--- src/rtl/dma_loop_gen.sv ---
// AXI-Stream packet generator: emits pkt_count packets of pkt_len bytes with an
// incrementing data pattern starting at seed, tkeep on the final beat and tlast framing.
module dma_loop_gen #(
  parameter int AXI_DATA_WIDTH = 64
) (
  input  logic                        axi_clk,
  input  logic                        axi_rst_n,
  input  logic                        start,
  input  logic                        abort,
  input  logic [15:0]                 pkt_len,
  input  logic [15:0]                 pkt_count,
  input  logic [AXI_DATA_WIDTH-1:0]   seed,
  output logic                        busy,
  output logic                        done,
  output logic [31:0]                 tx_beats,
  output logic [AXI_DATA_WIDTH-1:0]   m_axis_mm2s_tdata,
  output logic [AXI_DATA_WIDTH/8-1:0] m_axis_mm2s_tkeep,
  output logic                        m_axis_mm2s_tvalid,
  output logic                        m_axis_mm2s_tlast,
  input  logic                        m_axis_mm2s_tready
);

  localparam int BE_WIDTH = AXI_DATA_WIDTH / 8;
  localparam int LG       = $clog2(BE_WIDTH);

  typedef enum logic [1:0] {IDLE, SEND, DONE} state_t;

  state_t                  state_q, state_d;
  logic [15:0]             len_q, len_d;
  logic [15:0]             cnt_q, cnt_d;
  logic [15:0]             beat_q, beat_d;
  logic [15:0]             pkt_q, pkt_d;
  logic [15:0]             nbeats_d;
  logic [15:0]             pkt_nxt;
  logic [AXI_DATA_WIDTH-1:0] data_q, data_d;
  logic [31:0]             txb_q, txb_d;
  logic [BE_WIDTH-1:0]     keep_q, keep_d;
  logic [BE_WIDTH-1:0]     one;
  logic [LG-1:0]           rem;
  logic                    valid_q, valid_d;
  logic                    last_q, last_d;
  logic                    busy_q, busy_d;
  logic                    done_q, done_d;
  logic                    accept;

  assign accept  = valid_q & m_axis_mm2s_tready;
  assign pkt_nxt = pkt_q + 16'd1;
  assign one     = BE_WIDTH'(1);

  always_ff @(posedge axi_clk or negedge axi_rst_n) begin
    if (!axi_rst_n) begin
      state_q <= IDLE;
      len_q   <= '0;
      cnt_q   <= '0;
      beat_q  <= '0;
      pkt_q   <= '0;
      data_q  <= '0;
      txb_q   <= '0;
      keep_q  <= '0;
      valid_q <= 1'b0;
      last_q  <= 1'b0;
      busy_q  <= 1'b0;
      done_q  <= 1'b0;
    end else begin
      state_q <= state_d;
      len_q   <= len_d;
      cnt_q   <= cnt_d;
      beat_q  <= beat_d;
      pkt_q   <= pkt_d;
      data_q  <= data_d;
      txb_q   <= txb_d;
      keep_q  <= keep_d;
      valid_q <= valid_d;
      last_q  <= last_d;
      busy_q  <= busy_d;
      done_q  <= done_d;
    end
  end

  always_comb begin
    state_d = state_q;
    case (state_q)
      IDLE: if (start) state_d = (pkt_len != '0 && pkt_count != '0) ? SEND : DONE;
      SEND: if (accept && last_q && (pkt_nxt == cnt_q || abort)) state_d = DONE;
      DONE: state_d = IDLE;
      default: state_d = IDLE;
    endcase
  end

  // Outputs are registered, so framing for the next beat is derived from the
  // next-state counters rather than the current ones.
  always_comb begin
    len_d  = len_q;
    cnt_d  = cnt_q;
    beat_d = beat_q;
    pkt_d  = pkt_q;
    data_d = data_q;
    txb_d  = txb_q;
    if (state_q == IDLE && start) begin
      txb_d = '0;
      if (state_d == SEND) begin
        len_d  = pkt_len;
        cnt_d  = pkt_count;
        data_d = seed;
        beat_d = '0;
        pkt_d  = '0;
      end
    end else if (state_q == SEND && accept) begin
      data_d = data_q + 1'b1;
      txb_d  = txb_q + 32'd1;
      if (last_q) begin
        beat_d = '0;
        pkt_d  = pkt_nxt;
      end else begin
        beat_d = beat_q + 16'd1;
      end
    end

    nbeats_d = (len_d >> LG) + {15'b0, |len_d[LG-1:0]};
    rem      = len_d[LG-1:0];
    valid_d  = (state_d == SEND);
    busy_d   = (state_d != IDLE);
    done_d   = (state_d == DONE);
    last_d   = valid_d && (beat_d == nbeats_d - 16'd1);
    if (!valid_d)                keep_d = '0;
    else if (last_d && rem != '0) keep_d = (one << rem) - one;
    else                         keep_d = '1;
  end

  assign busy               = busy_q;
  assign done               = done_q;
  assign tx_beats           = txb_q;
  assign m_axis_mm2s_tdata  = data_q;
  assign m_axis_mm2s_tkeep  = keep_q;
  assign m_axis_mm2s_tvalid = valid_q;
  assign m_axis_mm2s_tlast  = last_q;

endmodule

--- config.mk ---
export PLATFORM = asap7
export DESIGN_NAME = dma_loop_gen
export DESIGN_NICKNAME = d
export VERILOG_FILES = /design/src/rtl/dma_loop_gen.sv
export SDC_FILE = /design/constraint.sdc
export NUM_CORES = 1
export LEC_CHECK = 0
export BUFFER_PORTS_ARGS = -buffer_cell BUFx2_ASAP7_75t_R
export CAP_MARGIN = 20
export CORE_MARGIN = 2
export CORE_UTILIZATION = 25
export CORNER = WC
export DETAILED_ROUTE_END_ITERATION = 16
export GPL_ROUTABILITY_DRIVEN = 1
export MAX_ROUTING_LAYER = M5
export SYNTH_ARGS = -nofsm -noshare
export SYNTH_HDL_FRONTEND = slang
export SYNTH_SLANG_ARGS = --single-unit
--- constraint.sdc ---
# times in ps, capacitances in fF
create_clock -name axi_clk -period 1820 [get_ports axi_clk]
set_clock_uncertainty 10 [all_clocks]
set_input_delay 182 -clock axi_clk [delete_from_list [all_inputs] [get_ports axi_clk]]
set_output_delay 182 -clock axi_clk [all_outputs]
set_load 2 [all_outputs]
==> results, run 1 <==
- The run finished with clean final reports.
- The H-tree was split into 4 levels.
- After layout, the worst path uses a little over half of the clock period.
- The tool flagged a number of max-cap violations equal to 0.
- The synthesized netlist devotes approximately 23% of its cell area to compound gates.
- After synthesis, flip-flops and latches occupy between 40% and 50% of the total area.
- In this run the count of I/O pins placed on the die edge is 209.
- The critical path goes through INVx2 -> OR3x1 -> AO221x2 -> BUFx2 -> OR3x1 -> NAND2x1 -> AND4x1 -> XNOR2x2 -> OR4x1 -> OR5x1 -> OA31x2 -> OR3x1.
- The overall power consumption is 0.2403 mW.
- The number of global-route vias before repair is about 11k.
- In this run the standard cell core region covers 625.1 µm².
- The clock period minus worst slack is 980.2 ps.
- The wire length after detailed routing is about 4300 µm.
- Dividing the detail-routed via count by the number of cells gives about 7.
- Combinational cells account for between 20% and 30% of the total power.
- The per-instance average area after synthesis is roughly 0.14 µm².
- Once the clock tree was built, the resizer swapped 0 gates to a different size.
- After technology mapping, the gate count stands at about 1.2k.
- The detail route stage leaves a number of antenna-violating nets equal to 0.
- Prior to clock tree synthesis, the placed netlist has a worst setup slack of 781.2 ps.
- Port buffering added between 200 and 250 buffers.
- In this run the tightest slew margin relative to its limit is 12.73%.
- The areal power density over the cells is roughly 1300 nW/µm².
- On the critical path, the stage with the largest delay is an instance of AO221x2_ASAP7_75t_R.
- For this run, the number of Yosys warnings is 1.
- In the final layout, the multi-input gates occupy roughly 82 µm².
- The endpoint class of the critical path is a flip-flop.
- The number of hold violations in the final report was 0.
- The pre-antenna-repair detailed-routing pass consisted of 4 iterations.
- Compared with the post-synthesis result, the final layout area differs by 19.96%.
- The startpoint identified for the worst register-to-register timing path is done$_DFF_PN0_.
- Of the total synthesized cell area, the portion taken by AND, OR, NAND and NOR gates is between 20 and 25%.
- Of all nets on the critical path, the largest fanout is 27.
- The final number of setup-violating endpoints is 0.
- The synthesized-area fraction occupied by adder cells is 0%.
- The predominant post-synthesis flop cell is DFFASRHQNx1_ASAP7_75t_R.
- In this run, distinct cell masters in the synthesized netlist total 40.
- The total of hold buffers inserted after clock tree synthesis is 0.
- For the worst-skew pair, the clock arrives at the later sink with an insertion delay of 121 ps.
- The chip width is just under 30 µm.
- Synthesis inferred around 170 register bits.
- Dividing the detail-routed wire length by the instance count gives about 2.5 µm.
- The aggregate negative setup slack is 0 ps.
- Data arrives at the worst endpoint at 1074 ps.
- The global-route wire length before repair is ~6400 µm.
- The dominant combinational cell family by area after synthesis is compound AO/OA/AOI/OAI gates.
- Clock tree synthesis inserted a total of 17 buffers.
- The total vias in the final route is between 10k and 15k.
- The area of the mapped netlist is about 160 µm².
- After global routing the overflow that remains totals 0.
- Registers take approximately 65 µm².
- The final critical-path setup slack is 839.8 ps.
- For flop-to-flop paths, the worst setup slack is approximately 840 ps.
- The reported leakage power is just over 2000 nW.
- Summing the areas of all xor and xnor instances in the mapped netlist gives about 6.2% of the synthesized area.
- The maximum vdd drop is ~0.00053 V.
- Sequential cells account for 36.6% of the total power.
- The endpoint identified for the worst register-to-register timing path is m_axis_mm2s_tkeep[2]$_DFF_PN0_.
- The commonest non-fill, non-tap cell in the layout is BUFx2_ASAP7_75t_R.
- The number of cells on the worst reg-to-reg path is 12.
- Detailed placement finished with a half-perimeter wire length of 3261 µm.
- The layout cell share with drive strength beyond 1 is between 30% and 40%.
- The internal power of the cells totals 0.1611 mW.
- The post-CTS repair timing setup buffer count is 0.
- On the worst path, the slowest cell contributes a delay of 129 ps.
- The count of nets after finishing is between 1.5k and 2k.
- The category of cells accounting for the largest share of critical-path delay is simple AND/OR/NAND/NOR gates.
- The number of design rule violations left after detail routing is 0.
- Entering global routing, the biggest net connects 73 pins.
- The final estimated routing congestion in global placement is a little under 0.6.
- Net switching is approximately a third of the power.
- The slew at the pin closest to its max-slew limit is roughly 280 ps.
- The clock root buffer master is BUFx8_ASAP7_75t_R.
- The die height is roughly 29 µm.
- The die covers about 860 µm².
- The net switching component of the power is approximately 0.077 mW.
- The top cell types in the final layout, fill and taps aside, are 210 x BUFx2_ASAP7_75t_R, 171 x DFFASRHQNx1_ASAP7_75t_R, 171 x TIEHIx1_ASAP7_75t_R.
- The share of total power in the clock network is between 40% and 50%.
- The clock tree from TritonCTS is done.
- Counting every sink on the clock net gives between 150 and 200.
- The initial core utilization is around a quarter.
- STA puts the critical path data required time at about 1900 ps.
- Counting flops with an async set or reset pin after synthesis yields a share of 100.0%.
- For this block, the initial DRC count from the detailed router was around 250.
- The total count of max-transition violations in the final report is 0.
- The number of buffers and inverters on the critical path is 2.
- The path class of the tightest hold or removal check is input pin to asynchronous set/reset pin.
- Setup repair after global routing left no endpoint under its margin.
- The cell that appears most often on the critical path is OR3x1_ASAP7_75t_R.
- Static timing analysis puts the maximum clock frequency at between 1 and 1.5 GHz.
- The critical path class is flip-flop to flip-flop.
- The global router's overall resource usage is about 7.8%.
- The initialized floorplan defines 92 standard-cell rows.
- Clock-pin slew was measured on the worst setup and hold paths at 21 ps.
- The filler cells instantiated in the layout total ~2.8k.
- The antenna diode count is 0.
- The worst setup path is launched from a flip-flop.
- The maximum buffer depth of the clock tree is 2.
[kinds of logic (layout without fill, tap and decap cells)]
| family | after synthesis | in the layout |
|---|---|---|
| AND/OR/NAND/NOR | 388 | 388 |
| buffers and inverters | 225 | 396 |
| AO/OA/AOI/OAI | 324 | 324 |
| flip-flops | 171 | 171 |
| other | 1 | 171 |
| XOR/XNOR | 62 | 62 |
[sequential cells by signal, indices dropped and copies added (netlist names)]
signal / cells
m_axis_mm2s_tdata: 64
tx_beats: 32
beat_q: 16
cnt_q: 16
len_q: 16
pkt_q: 16
m_axis_mm2s_tkeep: 7
busy: 1
done: 1
m_axis_mm2s_tlast: 1
state_q: 1
[stage by stage]
stage / hold slack, ps / util (%) / cell area [µm²] / std cells
2_1_floorplan: 74.43 / - / 166.9 / 1341
3_3_place_gp: 78.30 / 29.39 / 183.7 / 1711
3_5_place_dp: 79.20 / 29.39 / 183.7 / 1711
4_1_cts: 67.00 / 30.61 / 191.3 / 1743
5_1_grt: 60.97 / 30.61 / 191.3 / 1743
6_report: 64.12 / 30.61 / 191.3 / 1743
[worst max path at each step]
stage / slack [ps] / start / depth (start not counted) / to
after floorplan: 928 / m_axis_mm2s_tready / 13 / tx_beats[30]$_DFFE_PN0P_
after global placement: 793 / start / 13 / m_axis_mm2s_tkeep[2]$_DFF_PN0_
after detailed placement: 781 / start / 13 / m_axis_mm2s_tkeep[2]$_DFF_PN0_
after CTS: 841 / done$_DFF_PN0_ / 12 / m_axis_mm2s_tkeep[2]$_DFF_PN0_
after global routing: 810 / state_q[0]$_DFF_PN0_ / 12 / m_axis_mm2s_tkeep[2]$_DFF_PN0_
final: 840 / done$_DFF_PN0_ / 12 / m_axis_mm2s_tkeep[2]$_DFF_PN0_
[cell type report]
type                    count  share of cell area [%]
flip-flops and latches    171                   33.88
tie cells                 171                   3.909
multi-input cells         774                   42.90
well taps                 231                   3.520
clock buffers              19                   2.972
inverters                 147                   3.375
clock inverters            13                   1.006
repair buffers            217                   8.443
[per-layer routing]
metal	track usage, %	routed length [µm]	vias up
M3	11.02	1955	713
M7	-	0	-
M1	-	-	4511
M4	2.462	428	133
M5	2.122	201	0
M6	-	0	0
M2	13.78	1718	6840
[power groups by stage]
stage,Combinational [mW],Sequential [mW],Clock [mW]
3_3_place_gp,0.0555,0.0891,0
5_1_grt,0.0586,0.0887,0.102
3_5_place_dp,0.0557,0.0893,0
4_1_cts,0.0559,0.0880,0.0996
6_report,0.0552,0.0880,0.0971
2_1_floorplan,0.0418,0.0873,0
[Yosys cell counts (all sizes together) (11+ instances only)]
| library cell | n | area, µm² |
|---|---|---|
| NOR2 | 38 | 3.324 |
| AOI21 | 13 | 1.516 |
| OR5 | 16 | 1.866 |
| AOI22 | 29 | 4.228 |
| INV | 147 | 6.459 |
| OAI22 | 15 | 2.187 |
| OR3 | 85 | 7.450 |
| AND4 | 11 | 1.123 |
| AO21 | 89 | 7.800 |
| AND2 | 33 | 2.945 |
| OR2 | 47 | 4.112 |
| AO22 | 28 | 3.674 |
| NAND2 | 71 | 6.211 |
| OA21 | 72 | 7.348 |
| AND3 | 38 | 3.324 |
| DFFASRHQN | 171 | 64.82 |
| XNOR2 | 54 | 8.675 |
| OR4 | 38 | 3.878 |
| BUF | 78 | 6.109 |
| OAI21 | 51 | 5.949 |
No activity file was read; power rests on OpenSTA's default activity.
==> run 2, diff against run 1 <==
--- a/config.mk
+++ b/config.mk
@@ -5,6 +5,7 @@
 export SDC_FILE = /design/constraint.sdc
 export NUM_CORES = 1
 export LEC_CHECK = 0
+export ABC_AREA = 1
 export BUFFER_PORTS_ARGS = -buffer_cell BUFx2_ASAP7_75t_R
 export CAP_MARGIN = 20
 export CORE_MARGIN = 2
==> constraint.sdc (replaced) <==
# times in ps, capacitances in fF
create_clock -name axi_clk -period 984 [get_ports axi_clk]
set_clock_uncertainty 10 [all_clocks]
set_input_delay 98.4 -clock axi_clk [delete_from_list [all_inputs] [get_ports axi_clk]]
set_output_delay 98.4 -clock axi_clk [all_outputs]
set_load 2 [all_outputs]
==> results, run 2 <==
- The global-route wire length before repair is 7296 µm (+13%).
- The antenna diode count came to 0 (unchanged).
- The number of detailed-routing iterations run before antenna repair is 4 (unchanged).
- The worst setup slack for register-to-register paths was 133 ps (-707 ps).
- The fraction of the cycle the final worst path needs came to 86.47% (+33 points).
- The final estimated routing congestion in global placement is 0.6090 (+2.8%).
- The average wire length per cell after detail routing was 2.403 µm (-2.7%).
- Ranked by instance count, the synthesized netlist is headed by 220 x INVx1_ASAP7_75t_R, 171 x DFFASRHQNx1_ASAP7_75t_R, 141 x NOR2x1_ASAP7_75t_R.
- The number of warnings printed during yosys synthesis is 1 (unchanged).
- The maximum number of pins on one net before global-route repair is 79 (+8.2%).
- The count of input and output buffers was 208 (unchanged).
- The total clock sinks is 171 (unchanged).
- The proportion of register bits with asynchronous set or reset after synthesis is 100.0% (unchanged).
- The leftover overflow at the end of global routing is 0 (unchanged).
- The initial DRC count is 328 (+33%).
- The HPWL after detailed placement came to 3738 µm (+15%).
- The number of global-route vias before repair is 12.46k (+13%).
- The area share of xor/xnor cells in the synthesized design was 3.666% (-2.6 points).
- The startpoint identified for the worst register-to-register timing path is done$_DFF_PN0_.
- The area enclosed by the die boundary is 953.2 µm² (+11%).
- The maximum frequency from static timing analysis is 1.175 GHz (+15%).
- The number of maximum-capacitance violations is 0 (unchanged).
- The number of distinct library cells after synthesis came to 44 (+10%).
- The post-CTS repair timing setup buffer count came to 0 (unchanged).
- The predominant post-synthesis flop cell is DFFASRHQNx1_ASAP7_75t_R.
- The wire length on M2 is 1978 µm (+15%).
- The endpoint class of the critical path is a flip-flop.
- The wire length after detailed routing is 4861 µm (+13%).
- The core area came to 708.7 µm² (+13%).
- The areal power density over the cells came to 2074 nW/µm² (+65%).
- The number of standard-cell rows in the floorplan was 98 (+6.5%).
- The proportion of synthesized chip area in sequential cells is 35.90% (-4.7 points).
- The worst hold path passes through 3 cells.
- Leaving out fill and tap cells, the most frequent cell in the layout is BUFx2_ASAP7_75t_R.
- The number of design rule violations left after detail routing is 0 (unchanged).
- The count of nets after finishing is 1865 (+17%).
- The origin of the worst min-delay path is seed[1].
- TritonCTS built the clock tree.
- The largest fanout on the critical path is 19 (-30%).
- The maximum buffer depth of the clock tree is 2 (unchanged).
- The CTS clock-pin slew for the worst setup and hold paths is 20 ps (about the same).
- The cell taking the most area after synthesis is DFFASRHQNx1_ASAP7_75t_R.
- The final hold slack is 8.386 ps (-55.74 ps).
- The flow ran to the end, and the final reports show no timing, DRC or antenna violations.
- The die height is 30.87 µm (+5.5%).
- The flip-flop count of the largest register, all copies and words added was 64 (unchanged).
- The number of hold violations in the final report is 0 (unchanged).
- The total of hold buffers inserted after clock tree synthesis came to 33 (+33).
- The total count of max-transition violations in the final report is 0 (unchanged).
- The maximum level of the CTS H-tree was 4 (unchanged).
- The clock insertion delay at the later pin of the skew report came to 120 ps (about the same).
- The total vias in the final route is 13.70k (+12%).
- The clock period minus worst slack is 850.8 ps (-129.3 ps).
- The area of the mapped netlist is 180.6 µm² (+13%).
- The number of buffers created by CTS is 17 (unchanged).
- The most frequent cell after synthesis is INVx1_ASAP7_75t_R.
- The global router's overall resource usage was 7.899% (+0.13 points).
- The reported leakage power is 2444 nW (+21%).
- The worst relative slew slack is 21.69% (+9.0 points).
- The arrival time of data at the critical path endpoint is 920 ps (-155 ps).
- By area the synthesized netlist is led by DFFASRHQNx1_ASAP7_75t_R 36%, OAI21x1_ASAP7_75t_R 7.0%, NOR2x1_ASAP7_75t_R 6.8%, NAND2x1_ASAP7_75t_R 5.6%, INVx1_ASAP7_75t_R 5.3%.
- The per-instance average area after synthesis is 0.1274 µm² (-6.5%).
- The area growth from synthesis to layout is 18.49%.
- The final number of setup-violating endpoints is 0 (unchanged).
- The mean number of vias per cell is 6.774 (-3.2%).
- The antenna violation net count after detailed routing is 0 (unchanged).
- The M3 track utilization from global routing is 11.54% (+0.52 points).
- The tree is rooted in a BUFx8_ASAP7_75t_R.
- The library cells used most frequently in the layout, excluding fill and tap cells, are 249 x BUFx2_ASAP7_75t_R, 219 x INVx1_ASAP7_75t_R, 171 x DFFASRHQNx1_ASAP7_75t_R, 171 x TIEHIx1_ASAP7_75t_R, 141 x NOR2x1_ASAP7_75t_R.
- The share of the synthesized area in the top cell type is 35.90% (-4.7 points).
- The total M4 wirelength after detailed routing is 490 µm (+14%).
- The number of cells upsized or downsized after cts is 0 (unchanged).
- The initial core utilization is 25.48% (-0.040 points).
- After global routing, the most crowded layer is M2.
- The maximum vdd drop came to 0.001408 V (+160%).
- The worst setup path is of the flip-flop to flip-flop kind.
- The aggregate negative setup slack is 0 ps (unchanged).
- The routed length on M3 is 2271 µm (+16%).
- The simple-gate area share of the yosys netlist is 26.56% (+4.1 points).
- After synthesis, the largest family of logic cells by area is simple AND/OR/NAND/NOR gates.
- The number of register bits inferred by synthesis came to 171 (unchanged).
- The synthesized netlist cell count is 1417 (+21%).
- The compound-gate portion of the synthesized area was 23.81% (+1.0 points).
- The terminus of the critical flop-to-flop path is m_axis_mm2s_tkeep[1]$_DFF_PN0_.
- The slew at the pin closest to its max-slew limit is 250.6 ps (-28.70 ps).
- The chip width is 30.87 µm (+5.5%).
- The top-level port count was 209 (unchanged).
- The type of origin of the critical path is a flip-flop.
- The path category of the worst min-delay check is input pin to flip-flop.
- The M4 layer usage reported by global route is 2.488% (+0.026 points).
- The worst hold endpoint is m_axis_mm2s_tdata[1]$_DFFE_PN0P_.
- The synthesized-area fraction occupied by adder cells is 0% (unchanged).
- The worst reg2reg path depth is 15 (+3).
- The required arrival time at the worst endpoint is 1053 ps (-861 ps).
- The global-route track usage on M2 was 14.31% (+0.53 points).
- The layout cell share with drive strength beyond 1 is 28.70% (-3.0 points).
- Setup repair after global routing left no endpoint under its margin.
-- run 2: kinds of logic (layout without fill, tap and decap cells) --
kind of cell | Yosys count | after routing
buffers and inverters | 328 | 518
XOR/XNOR | 41 | 41
other | 1 | 171
AO/OA/AOI/OAI | 396 | 396
AND/OR/NAND/NOR | 480 | 480
flip-flops | 171 | 171
-- run 2: cell type report --
class                   count  area (µm²)
tie cells                 171       7.480
clock inverters             9       1.108
clock buffers              23       6.444
flip-flops and latches    171       64.82
fillers                  3284       494.8
multi-input cells         917       97.57
repair buffers            256       18.97
well taps                 246       7.173
inverters                 230       10.38
-- run 2: per-stage QoR --
step	instance area (µm²)	setup WS, ps	cells	power [mW]	utilization [%]
6_report	213.9	133.2	2023	0.4438	30.19
5_1_grt	213.9	97.83	2023	0.4618	30.19
4_1_cts	213.9	132.2	2023	0.4493	30.19
3_5_place_dp	204.0	124.9	1958	0.2575	28.78
3_3_place_gp	204.0	137.4	1958	0.2562	28.78
2_1_floorplan	188.0	288.5	1587	0.2284	-
-- run 2: worst max-delay path by stage --
stage | startpoint | to | slack (ps) | depth (start not counted)
global placement | start | m_axis_mm2s_tkeep[4]$_DFF_PN0_ | 137 | 16
floorplan | m_axis_mm2s_tdata[1]$_DFFE_PN0P_ | m_axis_mm2s_tdata[63]$_DFFE_PN0P_ | 289 | 16
CTS | done$_DFF_PN0_ | m_axis_mm2s_tkeep[1]$_DFF_PN0_ | 132 | 15
finish | done$_DFF_PN0_ | m_axis_mm2s_tkeep[1]$_DFF_PN0_ | 133 | 15
global route | done$_DFF_PN0_ | m_axis_mm2s_tkeep[6]$_DFF_PN0_ | 98 | 15
detailed placement | start | m_axis_mm2s_tkeep[3]$_DFF_PN0_ | 125 | 16
-- run 2: worst max-delay path, stage by stage, from the launching register on --
cell	delay, ps
DFFASRHQNx1_ASAP7_75t_R	111
AND3x1_ASAP7_75t_R	79
NAND3x2_ASAP7_75t_R	94
BUFx2_ASAP7_75t_R	109
OAI21x1_ASAP7_75t_R	51
NAND2x1_ASAP7_75t_R	40
NOR2x1_ASAP7_75t_R	34
NAND2x2_ASAP7_75t_R	30
NOR3x2_ASAP7_75t_R	40
NAND3x2_ASAP7_75t_R	41
NOR2x1_ASAP7_75t_R	24
NOR2x1_ASAP7_75t_R	21
NOR3x1_ASAP7_75t_R	33
NAND2x2_ASAP7_75t_R	29
NOR2x2_ASAP7_75t_R	35
AOI21x1_ASAP7_75t_R	24
-- run 2: power breakdown --
part	total (mW)	switching, mW	leakage (nW)	internal, mW
combinational	0.111	0.0598	1910	0.0494
sequential	0.145	0.0128	379	0.132
clock	0.188	0.0742	154	0.113
-- run 2: per-layer routing --
metal  part of all wire, %  vias to the layer above
M5                     2.5                        0
M6                       0                        0
M1                       -                     5132
M2                      41                     7730
M4                      10                      103
M7                       0                        -
M3                      47                      739
==> run 3, diff against run 2 <==
--- a/config.mk
+++ b/config.mk
@@ -9,11 +9,12 @@
 export BUFFER_PORTS_ARGS = -buffer_cell BUFx2_ASAP7_75t_R
 export CAP_MARGIN = 20
 export CORE_MARGIN = 2
-export CORE_UTILIZATION = 25
+export CORE_UTILIZATION = 59
 export CORNER = WC
 export DETAILED_ROUTE_END_ITERATION = 16
 export GPL_ROUTABILITY_DRIVEN = 1
 export MAX_ROUTING_LAYER = M5
+export PLACE_DENSITY = 0.83
 export SYNTH_ARGS = -nofsm -noshare
 export SYNTH_HDL_FRONTEND = slang
 export SYNTH_SLANG_ARGS = --single-unit
==> constraint.sdc (replaced) <==
# times in ps, capacitances in fF
create_clock -name axi_clk -period 984 [get_ports axi_clk]
set_clock_uncertainty 10 [all_clocks]
set_input_delay 246 -clock axi_clk [delete_from_list [all_inputs] [get_ports axi_clk]]
set_output_delay 246 -clock axi_clk [all_outputs]
set_load 2 [all_outputs]
==> results, run 3 (same netlist as run 2, synthesis figures left out) <==
- The arrival time of data at the critical path endpoint was 933 ps (+13 ps).
- The maximum frequency from static timing analysis is 1.180 GHz (+0.36%).
- The clock period minus worst slack was 847.8 ps (-3.023 ps).
- The flow ran to the end, and the final reports show no timing, DRC or antenna violations.
- The number of global-route vias before repair was 12.54k (+0.59%).
- After global routing, the most crowded layer is M2.
- The initial core utilization is 60.09% (+35 points).
- The M3 track utilization from global routing is 21.57% (+10 points).
- The terminus of the critical flop-to-flop path is m_axis_mm2s_tdata[63]$_DFFE_PN0P_.
- The maximum buffer depth of the clock tree is 2 (unchanged).
- The overall power consumption is 0.3975 mW (-10%).
- The initial DRC count is 281 (-14%).
- The required arrival time at the worst endpoint was 1069 ps (+16 ps).
- The antenna violation net count after detailed routing came to 0 (unchanged).
- The antenna diode count is 0 (unchanged).
- The origin of the worst min-delay path is m_axis_mm2s_tdata[26]$_DFFE_PN0P_.
- In this run the worst setup path begins at m_axis_mm2s_tdata[1]$_DFFE_PN0P_.
- The placement-stage cell area is 201.3 µm² (-1.3%).
- The flip-flop count of the largest register, all copies and words added is 64 (unchanged).
- The number of design rule violations left after detail routing was 0 (unchanged).
- The path with the worst hold slack has its endpoint at m_axis_mm2s_tdata[26]$_DFFE_PN0P_.
- The global-route track usage on M2 is 24.60% (+10 points).
- The synthesis-to-layout area growth is 14.41%.
- The maximum number of pins on one net before global-route repair came to 84 (+6.3%).
- Leaving out fill and tap cells, the most frequent cell in the layout is BUFx2_ASAP7_75t_R.
- The total vias in the final route was 13.59k (-0.81%).
- The slew at the pin closest to its max-slew limit is 244.2 ps (-6.347 ps).
- The number of standard-cell rows in the floorplan is 64 (-35%).
- The count of input and output buffers is 208 (unchanged).
- The final number of setup-violating endpoints is 0 (unchanged).
- In the layout the commonest cells are 222 x BUFx2_ASAP7_75t_R, 219 x INVx1_ASAP7_75t_R, 171 x DFFASRHQNx1_ASAP7_75t_R, 171 x TIEHIx1_ASAP7_75t_R, 141 x NOR2x1_ASAP7_75t_R.
- The tree is rooted in a BUFx4_ASAP7_75t_R.
- The area enclosed by the die boundary came to 461.9 µm² (-52%).
- The worst setup slack for register-to-register paths is 136 ps (+3 ps).
- The post-CTS repair timing setup buffer count is 0 (unchanged).
- The clock insertion delay at the later pin of the skew report is 130 ps (+10 ps).
- The M4 layer usage reported by global route was 3.484% (+1.0 points).
- The wire length on M2 is 1444 µm (-27%).
- The core utilization of the finished layout is 68.75% (+39 points).
- The count of nets after finishing is 1840 (-1.3%).
- The routed length on M3 is 2030 µm (-11%).
- The number of filler cells placed in the layout is 1573 (-52%).
- The layout cell share with drive strength beyond 1 is 27.56% (-1.1 points).
- The mean number of vias per cell came to 7.242 (+6.9%).
- The aggregate negative setup slack is 0 ps (unchanged).
- The total M4 wirelength after detailed routing is 522 µm (+6.5%).
- The area of all placed cells without fillers came to 206.6 µm² (-3.4%).
- The number of buffers created by CTS is 17 (unchanged).
- The HPWL after detailed placement is 3172 µm (-15%).
- The total of hold buffers inserted after clock tree synthesis was 0 (-100%).
- The total clock sinks came to 171 (unchanged).
- The wire length after detailed routing is 4152 µm (-15%).
- The hold path depth was 1 (-2).
- The chip width is 21.49 µm (-30%).
- The leftover overflow at the end of global routing is 0 (unchanged).
- The worst relative slew slack is 23.68% (+2.0 points).
- The final estimated routing congestion in global placement is 0.6401 (+5.1%).
- The areal power density over the cells is 1924 nW/µm² (-7.2%).
- The die height came to 21.49 µm (-30%).
- The number of cells upsized or downsized after cts is 0 (unchanged).
- The average wire length per cell after detail routing came to 2.212 µm (-7.9%).
- The top-level port count came to 209 (unchanged).
- The worst reg2reg path depth came to 15 (unchanged).
- The global router's overall resource usage was 13.97% (+6.1 points).
- The total count of max-transition violations in the final report is 0 (unchanged).
- The core area is 300.5 µm² (-58%).
- The global-route wire length before repair is 6437 µm (-12%).
- The endpoint class of the critical path is a flip-flop.
- The number of maximum-capacitance violations is 0 (unchanged).
- The maximum vdd drop is 0.0009834 V (-30%).
- The maximum level of the CTS H-tree is 4 (unchanged).
- The number of hold violations in the final report was 0 (unchanged).
- The critical path class is flip-flop to flip-flop.
- The reported leakage power is 2385 nW (-2.4%).
- The number of detailed-routing iterations run before antenna repair is 4 (unchanged).
- The startpoint identified for the worst register-to-register timing path is m_axis_mm2s_tdata[1]$_DFFE_PN0P_.
- The CTS clock-pin slew for the worst setup and hold paths came to 25 ps (+4 ps).
- The fraction of the cycle the final worst path needs was 86.16% (-0.31 points).
- The largest fanout on the critical path is 11 (-8).
- The pre-CTS worst setup slack is 30.79 ps (-94.07 ps).
- The clock tree from TritonCTS is done.
- The final critical-path setup slack is 136.2 ps (+3.023 ps).
- The path category of the worst min-delay check is flip-flop to flip-flop.
- Setup repair after global routing left no endpoint under its margin.
- The type of origin of the critical path is a flip-flop.
## run 3: cell count changes in the layout (fill, tap and decap cells not counted), moves of 3 or more
cell,change
BUFx10_ASAP7_75t_R,+19
BUFx16f_ASAP7_75t_R,-16
BUFx2_ASAP7_75t_R,-27
INVx4_ASAP7_75t_R,-3
## run 3: area by class of cell
| type | instances | area, µm² | share of cell area, % |
|---|---|---|---|
| Clock buffer | 26 | 5.016 | 2.428 |
| Clock inverter | 3 | 0.2479 | 0.1200 |
| Inverter | 230 | 10.35 | 5.011 |
| Multi-Input combinational cell | 917 | 97.57 | 47.23 |
| Sequential cell | 171 | 64.82 | 31.38 |
| Tap cell | 128 | 3.732 | 1.807 |
| Tie cell | 171 | 7.480 | 3.621 |
| Timing Repair Buffer | 231 | 17.36 | 8.406 |
## run 3: metal layers
metal | part of all wire, % | vias up
M7 | 0 | -
M6 | 0 | 0
M5 | 3.7 | 0
M4 | 13 | 144
M3 | 49 | 965
M2 | 35 | 7405
M1 | - | 5079
## run 3: worst max path at each step
| stage | slack (ps) | cells after the start | endpoint |
|---|---|---|---|
| after global placement | 46 | 15 | m_axis_mm2s_tkeep[4]$_DFF_PN0_ |
| after global routing | 105 | 15 | m_axis_mm2s_tdata[63]$_DFFE_PN0P_ |
| after CTS | 141 | 15 | m_axis_mm2s_tdata[63]$_DFFE_PN0P_ |
| after floorplan | 145 | 15 | m_axis_mm2s_tkeep[4]$_DFF_PN0_ |
| after detailed placement | 31 | 19 | m_axis_mm2s_tkeep[3]$_DFF_PN0_ |
| final | 136 | 15 | m_axis_mm2s_tdata[63]$_DFFE_PN0P_ |
## run 3: critical path, cell delays in order (launching register included)
cell and delay, ps:
DFFASRHQNx1_ASAP7_75t_R 112, NOR2x1_ASAP7_75t_R 35, AND3x1_ASAP7_75t_R 60, NAND2x1_ASAP7_75t_R 31, NOR2x2_ASAP7_75t_R 28, NAND3x1_ASAP7_75t_R 36
NOR2x2_ASAP7_75t_R 34, NAND2x2_ASAP7_75t_R 26, OR3x1_ASAP7_75t_R 57, NOR2x1_ASAP7_75t_R 75, AND2x2_ASAP7_75t_R 72, AND3x1_ASAP7_75t_R 87
NAND2x1_ASAP7_75t_R 46, AND2x2_ASAP7_75t_R 43, OA21x2_ASAP7_75t_R 37, OAI21x1_ASAP7_75t_R 18
## run 3: per-stage QoR
stage          hold slack [ps]  std cells
3_5_place_dp             78.68       1848
3_3_place_gp             77.33       1848
4_1_cts                  79.81       1877
5_1_grt                  82.56       1877
6_report                 80.18       1877
2_1_floorplan            73.42       1587
## run 3: power breakdown
group | switching (mW) | internal [mW]
Combinational | 0.0597 | 0.0482
Clock | 0.0595 | 0.0832
Sequential | 0.0131 | 0.131
